## config.mk

```make
export PLATFORM = ihp-sg13g2
export DESIGN_NAME = nbit_vec_ser
export DESIGN_NICKNAME = d
export VERILOG_FILES = /design/src/rtl/nbit_vec_ser.sv
export SDC_FILE = /design/constraint.sdc
export NUM_CORES = 1
export LEC_CHECK = 0
export BUFFER_PORTS_ARGS = -buffer_cell sg13g2_buf_2
export CORE_MARGIN = 20
export CORE_UTILIZATION = 40
export CTS_CLUSTER_DIAMETER = 30
export DETAILED_ROUTE_END_ITERATION = 6
export SYNTH_ARGS = -nofsm -noshare
export SYNTH_HDL_FRONTEND = slang
export SYNTH_SLANG_ARGS = --single-unit
```

## constraint.sdc

```tcl
create_clock -name clk -period 1.77 [get_ports clk]
set_clock_uncertainty 0.2 [all_clocks]
set_input_delay 0.2655 -clock clk [delete_from_list [all_inputs] [get_ports clk]]
set_output_delay 0.2655 -clock clk [all_outputs]
set_load 0.02 [all_outputs]
```

## src/rtl/nbit_vec_ser.sv

```systemverilog
// nbit_vec_ser: serialises a VEC-lane vector into one lane word per beat.
// Optional stall counter enabled by defining NBIT_VEC_SER_STALL_CNT_EN.
module nbit_vec_ser #(
  parameter int DSIZE     = 1,
  parameter int VEC       = 10,
  parameter int LSB_FIRST = 1,
  localparam int CW = (VEC > 1) ? $clog2(VEC) : 1
) (
  input  logic             clk,
  input  logic             rst,
  input  logic             in_vld,
  output logic             in_rdy,
  input  logic [DSIZE-1:0] din [VEC],
  output logic             out_vld,
  input  logic             out_rdy,
  output logic [DSIZE-1:0] dout,
  output logic [CW-1:0]    out_lane,
  output logic             out_first,
  output logic             out_last,
  output logic             busy
`ifdef NBIT_VEC_SER_STALL_CNT_EN
  ,
  input  logic             stall_clr,
  output logic [15:0]      stall_cnt
`endif
);

  typedef enum logic {IDLE, SHIFT} state_t;

  localparam logic [CW-1:0] LAST = CW'(VEC - 1);

  state_t          state, nxt_state;
  logic [CW-1:0]   cnt, nxt_cnt;
  logic [DSIZE-1:0] held [VEC];
  logic [DSIZE-1:0] nxt_held [VEC];
  logic [DSIZE-1:0] nxt_dout;
  logic [CW-1:0]   nxt_lane;
  logic            xfer, is_last, take;

  function automatic logic [CW-1:0] lane_of(input logic [CW-1:0] c);
    if (LSB_FIRST != 0) return c;
    else return LAST - c;
  endfunction

  // next-state, count and capture decisions; in_rdy is the only comb output
  always_comb begin
    nxt_state = state;
    nxt_cnt   = cnt;
    nxt_held  = held;
    xfer      = (state == SHIFT) && out_rdy;
    is_last   = (cnt == LAST);
    in_rdy    = (state == IDLE) || (xfer && is_last);
    take      = in_vld && in_rdy;
    unique case (state)
      IDLE: begin
        if (take) begin
          nxt_state = SHIFT;
          nxt_cnt   = '0;
          nxt_held  = din;
        end
      end
      SHIFT: begin
        if (xfer) begin
          if (is_last) begin
            nxt_cnt = '0;
            if (take) nxt_held = din;
            else nxt_state = IDLE;
          end else begin
            nxt_cnt = cnt + 1'b1;
          end
        end
      end
    endcase
  end

  // select the lane word that the next beat will present
  always_comb begin
    nxt_lane = lane_of(nxt_cnt);
    nxt_dout = '0;
    for (int i = 0; i < VEC; i++) begin
      if (nxt_lane == CW'(i)) nxt_dout = nxt_held[i];
    end
  end

  // state, count and holding register
  always_ff @(posedge clk or posedge rst) begin
    if (rst) begin
      state <= IDLE;
      cnt   <= '0;
      for (int i = 0; i < VEC; i++) held[i] <= '0;
    end else begin
      state <= nxt_state;
      cnt   <= nxt_cnt;
      held  <= nxt_held;
    end
  end

  // registered beat outputs, zeroed whenever no vector is held
  always_ff @(posedge clk or posedge rst) begin
    if (rst) begin
      out_vld   <= 1'b0;
      dout      <= '0;
      out_lane  <= '0;
      out_first <= 1'b0;
      out_last  <= 1'b0;
      busy      <= 1'b0;
    end else if (nxt_state == SHIFT) begin
      out_vld   <= 1'b1;
      dout      <= nxt_dout;
      out_lane  <= nxt_lane;
      out_first <= (nxt_cnt == '0);
      out_last  <= (nxt_cnt == LAST);
      busy      <= 1'b1;
    end else begin
      out_vld   <= 1'b0;
      dout      <= '0;
      out_lane  <= '0;
      out_first <= 1'b0;
      out_last  <= 1'b0;
      busy      <= 1'b0;
    end
  end

`ifdef NBIT_VEC_SER_STALL_CNT_EN
  // saturating count of cycles a beat waits on the consumer
  always_ff @(posedge clk or posedge rst) begin
    if (rst) stall_cnt <= '0;
    else if (stall_clr) stall_cnt <= '0;
    else if (out_vld && !out_rdy && stall_cnt != 16'hFFFF)
      stall_cnt <= stall_cnt + 16'd1;
  end
`endif

endmodule
```

==> results.md, run 1 <==
* Outcome: completed
* WP data arrival at 1.42 ns
* # Post-CTS Setup Buffers at 0
* TritonCTS Buffers at 5
* Area grow syn2layout at 14.1%
* DRT Pass-1 Iters at 4
* Yosys top cell area share at 51.9%
* Leakage power at 168 nW
* TAP cells at 0
* Power Total at 1.80 mW
* Die area at 12600 um2
* Sum Neg Setup Slack at 0 ns
* Setup Viol. Count Final at 0
* CTS HTree Levels at 2
* Worst-Skew Late Latency at 0.19 ns
* Post-synthesis cell type count at 25
* CP endpoint kind: flip-flop
* Initial antenna violation count at 0
* Most common flop cell mapped by yosys: dfrbpq_1
* Global route total overflow at 0
* Clock transition at the registers of the reported paths at 0.04 ns
* CTS Sinks at 22
* RR Endpoint: dout$_DFF_PP0_
* Main combinational cell family by area after synthesis: multiplexers
* Worst-Margin Slew at 0.207 ns
* Synthesized flop and latch total at 22
* Io pins at 24
* Commonest non-fill, non-tap cell in the layout: buf_2
* Remaining antenna violation count at 0
* Mean Syn Cell Area at 19.8 um2
* Core Region at 4870 um2
* Hold WC Path Type: in -> reg
* Number of global-route vias before repair at 892
* Tmin final at 1.55 ns
* Setup WS post-layout at 0.220 ns
* Wire length per cell at 25.2 um
* Pins Over Slew Limit at 0
* Post-synthesis cell count at 105
* Final-layout fill cell count at 289
* Global-route wire length before repair at 5710 um
* TritonCTS clock tree: done
* Count of standard-cell rows at 18
* R2R Setup Slk at 0.22 ns
* DP HPWL at 2790 um
* Sequential share of the synthesized area at 51.9%
* Largest cells by area after synthesis: dfrbpq_1, mux2_2, o21ai_1
* PwrDens at 759 nW/um2
* Clk root buf: buf_4
* Total Nets Final at 156
* Crit path to: dout$_DFF_PP0_
* Pre-CTS setup slack at 0.139 ns
* Worst r2r src: cnt[0]$_DFF_PP0_
* Slew margin rel. at 91.7%
* Worst EP required at 1.64 ns
* Via density at 6.35
* Finished Cell Area at 2370 um2
* Final worst-path cycle share at 87.6%
* Total number of vias at 902
* Post_cts resized at 0
* Max-fanout violation count at 0
* # port buffers at 23
* DIE WIDTH at 112 um
* Worst setup path startpoint: cnt[0]$_DFF_PP0_
* Hold Buf Count CTS at 0
* GP Congestion at 0.495
* Global Route Usage Sum at 4.23%
* DRC at 0
* R2R cell count at 7
* Crit path kind: reg -> reg
* Critical Path Start Type: flip-flop
* Hold Vio Cnt, Final at 0
* Most frequent cells in the layout: buf_2, dfrbpq_1, buf_1
* Routed wire length at 3580 um
* CP Max Fanout at 8
* Maximum vdd drop at 5020 uV
* Max-cap check violation count at 0
* Share of cells above drive strength 1 at 28.2%
* Largest area contributor in the netlist: dfrbpq_1
* Placed inst area at 2290 um2
* Fmax at 0.645 GHz
* First DRT Iteration DRCs at 87
* Mux contribution to synthesized area at 15.0%
* Xor and xnor area share after synthesis at 2.10%
* RSZ-0062 raised after global routing: no
* Ys Warns at 1
* Mapped cell area at 2080 um2
* Simple-Gate Fraction of Synth Area at 13.7%
* Compound-Gate Fraction of Synth Area at 10.9%
* CTS Buffer Depth at 2
* N_diodes at 0
* Syn nets at 119
* Initial Util at 42.7%
* Pin count of the biggest net entering global routing at 9
* Die Span Y at 112 um
-- through the flow --
stage	utilization [%]	instances	hold WS (ns)
finish	48.7	142	0.0727
global route	48.7	142	0.0616
CTS	48.7	142	0.0684
detailed placement	47.0	135	0.127
global placement	47.0	135	0.123
floorplan	-	105	0.114
-- kinds of logic (layout without fill, tap and decap cells) --
group           after synthesis  count (layout)
xor+xnor                      3               3
compound gates               22              22
mux                          15              15
flops                        22              22
buf+inv                      12              49
simple gates                 31              31
-- synth_stat cells, types with 2 or more instances --
master,count
inv_1,6
nor2_1,7
buf_8,3
nand2b_1,2
dfrbpq_1,22
nand4_1,2
nand3b_1,4
nand3_1,2
and3_1,2
mux2_2,11
xnor2_1,3
a22oi_1,5
a221oi_1,2
a21oi_1,2
buf_1,2
nand2_1,6
nor2b_1,3
o21ai_1,11
mux2_1,3
a21o_1,2
-- flip-flops by register name, summed over array words and instances (netlist names) --
name       flops
cnt            4
busy           1
out_last       1
out_lane       4
held          10
dout           1
out_first      1
-- worst min-delay path by stage --
stage / from / to / slack (ns) / cells past startpoint
floorplan: held[5]$_DFF_PP0_ / held[5]$_DFF_PP0_ / 0.11 / 1
global placement: held[5]$_DFF_PP0_ / held[5]$_DFF_PP0_ / 0.12 / 1
detailed placement: held[1]$_DFF_PP0_ / held[1]$_DFF_PP0_ / 0.13 / 1
CTS: din[2] / held[2]$_DFF_PP0_ / 0.07 / 2
global route: din[3] / held[3]$_DFF_PP0_ / 0.06 / 2
finish: din[3] / held[3]$_DFF_PP0_ / 0.07 / 2
-- report_power, final --
group	internal (mW)	switching, mW
sequential	0.957	0.0699
combinational	0.290	0.264
clock	0.108	0.113
-- critical path, stage by stage (launching register included) --
cell	delay, ns
dfrbpq_1	0.27
nand3b_1	0.14
o21ai_1	0.15
buf_4	0.16
mux2_2	0.19
mux2_1	0.12
a22oi_1	0.08
nand4_1	0.11
-- area by class of cell --
type / instances / area (um2) / share of cell area [%]
Clock buffer: 5 / 72.6 / 3.06
Clock inverter: 2 / 10.9 / 0.459
Inverter: 6 / 32.7 / 1.38
Multi-Input combinational cell: 71 / 867 / 36.6
Sequential cell: 22 / 1080 / 45.4
Timing Repair Buffer: 36 / 310 / 13.1
-- metal layers --
metal,wire [um],GRT usage [%],up-vias
Metal1,-,-,464
Metal2,1860,11.2,408
Metal3,1590,6.37,30
Metal4,129,0,0
Metal5,0,0,-
(Power assumes the default switching activity.)
==> run 2, diff against run 1 <==
Settings changed: MAX_ROUTING_LAYER set to Metal4.
==> run 2 against run 1 <==
Effect of this change: global-route usage rose by 1.7 points; critical path depth is the same; non-clock buffer count stayed put; flip-flop and latch count unchanged; total power is essentially flat; cell area is the same; count of clock-buffer cells in the layout stayed put; die area did not move; critical path type unchanged; largest cell class unchanged.
==> results.md, run 2 (synthesis gave the netlist of run 1 again) <==
* Final worst-path cycle share at 87.8% (+0.23 points)
* Hold WC Path Type: in -> reg
* Total number of vias at 899 (-0.33%)
* TAP cells at 0 (unchanged)
* Max reg flops at 10 (unchanged)
* Die Span Y at 112 um (unchanged)
* Critical Path Start Type: flip-flop
* Comb pwr share at 30.8% (about the same)
* Reg with most FFs: held
* Final-layout fill cell count at 289 (unchanged)
* Finished Cell Area at 2370 um2 (unchanged)
* Wire length per cell at 25.4 um (+0.64%)
* Slew margin rel. at 91.7% (about the same)
* Initial antenna violation count at 0 (unchanged)
* Reg area at 1080 um2 (unchanged)
* WP buf/inv at 1 (unchanged)
* Share of cells above drive strength 1 at 28.2% (unchanged)
* Maximum vdd drop at 5020 uV (about the same)
* Multi-input logic area at 867 um2 (unchanged)
* Pin count of the biggest net entering global routing at 9 (unchanged)
* Util after Layout at 48.7% (unchanged)
* Max-fanout violation count at 0 (unchanged)
* WP data arrival at 1.42 ns (about the same)
* Most frequent cells in the layout: buf_2, dfrbpq_1, buf_1
* Internal power at 1.35 mW (about the same)
* Placed inst area at 2290 um2 (unchanged)
* Max-cap check violation count at 0 (unchanged)
* Remaining antenna violation count at 0 (unchanged)
* Hold depth at 2 (unchanged)
* TritonCTS Buffers at 5 (unchanged)
* CP max-delay cell: dfrbpq_1
* TritonCTS clock tree: done
* Global-route wire length before repair at 5700 um (-0.12%)
* Non-filler instance count after layout at 142 (unchanged)
* DP HPWL at 2790 um (unchanged)
* PwrDens at 759 nW/um2 (about the same)
* Worst-Margin Slew at 0.208 ns (+0.00133 ns)
* DRC at 0 (unchanged)
* Core Region at 4870 um2 (unchanged)
* DP Cell Count at 135 (unchanged)
* Commonest non-fill, non-tap cell in the layout: buf_2
* R2R cell count at 7 (unchanged)
* Post_cts resized at 0 (unchanged)
* Area grow syn2layout at 14.1% (unchanged)
* Most used routing layer in global routing: Metal2
* Crit path kind: reg -> reg
* # port buffers at 23 (unchanged)
* Metal3 Use GR at 6.37% (unchanged)
* Hold Vio Cnt, Final at 0 (unchanged)
* Global Route Usage Sum at 5.90% (+1.7 points)
* Setup Viol. Count Final at 0 (unchanged)
* Pre-CTS setup slack at 0.139 ns (unchanged)
* GP Congestion at 0.611 (+23%)
* Setup WS post-layout at 0.216 ns (-0.00405 ns)
* Top cell family by delay on the critical path: multiplexers
* Clock power share at 12.1% (about the same)
* Metal4 Track Usage GR at 0% (unchanged)
* Worst EP required at 1.63 ns (about the same)
* Worst-Skew Late Latency at 0.19 ns (about the same)
* Number of global-route vias before repair at 905 (+1.5%)
* Metal2 Track Usage GR at 11.2% (-0.039 points)
* DRT Pass-1 Iters at 4 (unchanged)
* Worst path depth at 7 (unchanged)
* CTS Buffer Depth at 2 (unchanged)
* Leakage power at 168 nW (unchanged)
* Global route total overflow at 0 (unchanged)
* Routed wire length at 3600 um (+0.64%)
* Largest regs: held x10, cnt x4, out_lane x4
* RSZ-0062 raised after global routing: no
* CP Max Fanout at 8 (unchanged)
* # Post-CTS Setup Buffers at 0 (unchanged)
* First DRT Iteration DRCs at 84 (-3.4%)
* P_sw at 445 uW (-0.41%)
* Fraction of power consumed by sequential logic at 57.0% (about the same)
* Switching share of power at 24.7% (-0.078 points)
* Sum Neg Setup Slack at 0 ns (unchanged)
* Cell Chain, Critical Path: nand3b_1 > o21ai_1 > buf_4 > mux2_2 > mux2_1 > a22oi_1 > nand4_1
* N_diodes at 0 (unchanged)
* Via density at 6.33 (-0.33%)
* Die area at 12600 um2 (unchanged)
* Total Nets Final at 156 (unchanged)
* CTS HTree Levels at 2 (unchanged)
* DIE WIDTH at 112 um (unchanged)
* Outcome: completed
* Fmax at 0.643 GHz (-0.26%)
* Hold Buf Count CTS at 0 (unchanged)
* Power Total at 1.80 mW (about the same)
* Slowest stage delay, CP at 0.27 ns (about the same)
* Clock transition at the registers of the reported paths at 0.04 ns (about the same)
* Clk root buf: buf_4
* Count of standard-cell rows at 18 (unchanged)
* CTS Sinks at 22 (unchanged)
* CP endpoint kind: flip-flop
* Pins Over Slew Limit at 0 (unchanged)
* Io pins at 24 (unchanged)
* Tmin final at 1.55 ns (+0.00405 ns)
* Initial Util at 42.7% (unchanged)
* WHS at 0.0722 ns (-0.000473 ns)
==> run 2: cell counts in the layout (fill, tap and decap cells not counted) <==
No cell type changed its count.
==> run 2: worst paths after layout <==
kind / from / end / slack [ns]
worst min-delay path: din[3] / held[3]$_DFF_PP0_ / 0.07
min in group asynchronous: rst / held[3]$_DFF_PP0_ / 0.18
max in group asynchronous: rst / out_lane[1]$_DFF_PP0_ / 0.91
worst max-delay path: cnt[0]$_DFF_PP0_ / dout$_DFF_PP0_ / 0.22
worst max register to register: cnt[0]$_DFF_PP0_ / dout$_DFF_PP0_ / 0.22
worst min register to register: held[1]$_DFF_PP0_ / held[1]$_DFF_PP0_ / 0.14
==> run 2: final cells by class <==
class	instances	share of cell area [%]
Inverter	6	1.38
Timing Repair Buffer	36	13.1
Clock inverter	2	0.459
Clock buffer	5	3.06
Sequential cell	22	45.4
Multi-Input combinational cell	71	36.6
==> run 2: metal layers <==
layer	vias up	wire length, um
Metal5	-	0
Metal4	0	162
Metal3	29	1600
Metal2	408	1840
Metal1	462	-
==> run 2: power groups by stage <==
stage                     logic (mW)  registers, mW  clock network, mW
after floorplan                0.422           1.04                  0
after global routing           0.608           1.04              0.243
after global placement         0.551           1.03                  0
final                          0.555           1.03              0.219
after detailed placement       0.552           1.04                  0
after CTS                      0.557           1.03              0.224
==> run 3, diff against run 2 <==
Settings changed: CORE_UTILIZATION 40 to 54, PLACE_DENSITY set to 0.8.
==> run 3 against run 2 <==
Effect of this change: fmax down 0.58%; critical path type unchanged; final cell count down 1.4%; non-clock buffer count down 2; via count down 2.6%; critical path depth unchanged; die area down 17%; register-to-register slack about the same; largest cell class unchanged; sequential power about the same; largest power group unchanged.
==> results.md, run 3 (synthesis gave the netlist of run 1 again) <==
* Outcome: completed
* Hold Vio Cnt, Final at 0 (unchanged)
* Internal power at 1.30 mW (-3.9%)
* Via density at 6.26 (-1.2%)
* Switching share of power at 24.9% (+0.13 points)
* Metal4 Wirelength at 106 um (-35%)
* Global-route wire length before repair at 5870 um (+2.9%)
* Max reg flops at 10 (unchanged)
* P_sw at 431 uW (-3.2%)
* Placed inst area at 2270 um2 (-0.95%)
* Top routing layer used: Metal4
* RSZ-0062 raised after global routing: no
* Commonest non-fill, non-tap cell in the layout: buf_2
* Pins Over Slew Limit at 0 (unchanged)
* Final-layout fill cell count at 172 (-40%)
* DP HPWL at 2810 um (+0.66%)
* Initial antenna violation count at 0 (unchanged)
* Clock power share at 9.2% (-2.9 points)
* HP Start: din[3]
* Crit path kind: reg -> reg
* Wire length per cell at 24.5 um (-3.4%)
* Count of standard-cell rows at 15 (-3)
* CP endpoint kind: flip-flop
* Reg with most FFs: held
* Die area at 10400 um2 (-17%)
* TritonCTS Buffers at 5 (unchanged)
* WP data arrival at 1.44 ns (+0.02 ns)
* Core Region at 3480 um2 (-28%)
* TritonCTS clock tree: done
* Reg area at 1080 um2 (unchanged)
* Multi-input logic area at 867 um2 (unchanged)
* Setup Viol. Count Final at 0 (unchanged)
* Max-fanout violation count at 0 (unchanged)
* Sum Neg Setup Slack at 0 ns (unchanged)
* RR Endpoint: dout$_DFF_PP0_
* N_diodes at 0 (unchanged)
* Io pins at 24 (unchanged)
* Hold WC Path Type: in -> reg
* Hold Path Sink: held[3]$_DFF_PP0_
* PwrDens at 745 nW/um2 (-1.8%)
* Number of global-route vias before repair at 958 (+5.9%)
* Die Span Y at 102 um (-9.0%)
* DRT Pass-1 Iters at 4 (unchanged)
* Clock transition at the registers of the reported paths at 0.06 ns (+0.02 ns)
* Worst EP required at 1.64 ns (about the same)
* CP Max Fanout at 8 (unchanged)
* Metal2 wire length at 1830 um (-0.65%)
* Fmax at 0.640 GHz (-0.58%)
* Worst r2r src: cnt[0]$_DFF_PP0_
* Routed wire length at 3430 um (-4.8%)
* Share of cells above drive strength 1 at 29.3% (+1.1 points)
* Fraction of power consumed by sequential logic at 58.8% (+1.8 points)
* Final worst-path cycle share at 88.3% (+0.52 points)
* Tmin final at 1.56 ns (+0.00914 ns)
* CTS Sinks at 22 (unchanged)
* R2R Setup Slk at 0.21 ns (about the same)
* DRC at 0 (unchanged)
* Total Nets Final at 154 (-1.3%)
* GP Congestion at 0.608 (-0.46%)
* Most frequent cells in the layout: buf_2, dfrbpq_1, mux2_2, o21ai_1, buf_1
* Global Route Usage Sum at 7.18% (+1.3 points)
* Initial Util at 59.6% (+17 points)
* Util after Layout at 66.8% (+18 points)
* # port buffers at 23 (unchanged)
* Pin count of the biggest net entering global routing at 9 (unchanged)
* DIE WIDTH at 102 um (-9.0%)
* Area grow syn2layout at 12.0%
* Global route total overflow at 0 (unchanged)
* Max-cap check violation count at 0 (unchanged)
* Remaining antenna violation count at 0 (unchanged)
* Comb pwr share at 32.0% (+1.2 points)
* Leakage power at 84.9 nW (-50%)
* Worst-Skew Late Latency at 0.20 ns (about the same)
* CTS HTree Levels at 2 (unchanged)
* Maximum vdd drop at 5890 uV (+17%)
* Critical Path Start Type: flip-flop
* Largest regs: held x10, cnt x4, out_lane x4
* CTS Buffer Depth at 2 (unchanged)
* R2R cell count at 7 (unchanged)
* Total number of vias at 876 (-2.6%)
* Worst-Margin Slew at 0.225 ns (+0.0163 ns)
* Clk root buf: buf_2
* TAP cells at 0 (unchanged)
* Finished Cell Area at 2330 um2 (-1.9%)
* First DRT Iteration DRCs at 68 (-19%)
* Hold depth at 2 (unchanged)
* Slew margin rel. at 91.0% (-0.65 points)
* Metal3 routed WL at 1490 um (-6.6%)
==> run 3: worst max-delay path by stage <==
stage	endpoint	slack, ns	cells after the start	from
5_1_grt	dout$_DFF_PP0_	0.05	7	cnt[0]$_DFF_PP0_
2_1_floorplan	dout$_DFF_PP0_	0.18	7	out_rdy
6_report	dout$_DFF_PP0_	0.21	7	cnt[0]$_DFF_PP0_
3_5_place_dp	dout$_DFF_PP0_	0.09	8	out_rdy
4_1_cts	dout$_DFF_PP0_	0.16	7	cnt[0]$_DFF_PP0_
3_3_place_gp	dout$_DFF_PP0_	0.11	8	out_rdy
==> run 3: metrics by stage <==
stage | hold slack, ns | setup WS, ns | total power [mW] | std cells
2_1_floorplan | 0.114 | 0.180 | 1.47 | 105
3_3_place_gp | 0.126 | 0.108 | 1.57 | 133
3_5_place_dp | 0.126 | 0.0863 | 1.59 | 133
4_1_cts | 0.0598 | 0.157 | 1.74 | 140
5_1_grt | 0.0428 | 0.0460 | 1.83 | 140
6_report | 0.0644 | 0.207 | 1.73 | 140
==> run 3: area by class of cell <==
class | count | share of cell area, %
clock buffer | 5 | 1.95
clock inverter | 2 | 0.468
inverter | 6 | 1.40
multi-input combinational | 71 | 37.3
sequential | 22 | 46.3
timing repair buffer | 34 | 12.6
==> run 3: what timing repair did <==
item / 4_1_cts / 5_1_grt
hold buffers: 0 / 0
endpoints found under the hold margin: 0 / 0
setup buffers: 0 / 0
endpoints found under the setup margin: 0 / 1
resized for setup: 0 / 2
==> run 3: critical path: stages, from the launching register on <==
cell,delay [ns]
dfrbpq_1,0.28
nand3b_1,0.15
o21ai_1,0.15
buf_2,0.15
mux2_2,0.20
mux2_1,0.12
a22oi_1,0.08
nand4_1,0.12
==> run 3: routing by layer <==
| layer | GRT usage (%) | vias to the layer above |
|---|---|---|
| Metal2 | 13.2 | 394 |
| Metal1 | - | 460 |
| Metal5 | - | - |
| Metal4 | 0 | 0 |
| Metal3 | 8.06 | 22 |
==> run 3: power by group through the flow <==
stage	combinational, mW	clock (mW)	sequential [mW]
3_5_place_dp	0.552	0	1.03
4_1_cts	0.556	0.163	1.02
3_3_place_gp	0.547	0	1.03
5_1_grt	0.605	0.186	1.04
6_report	0.554	0.159	1.02
2_1_floorplan	0.422	0	1.04
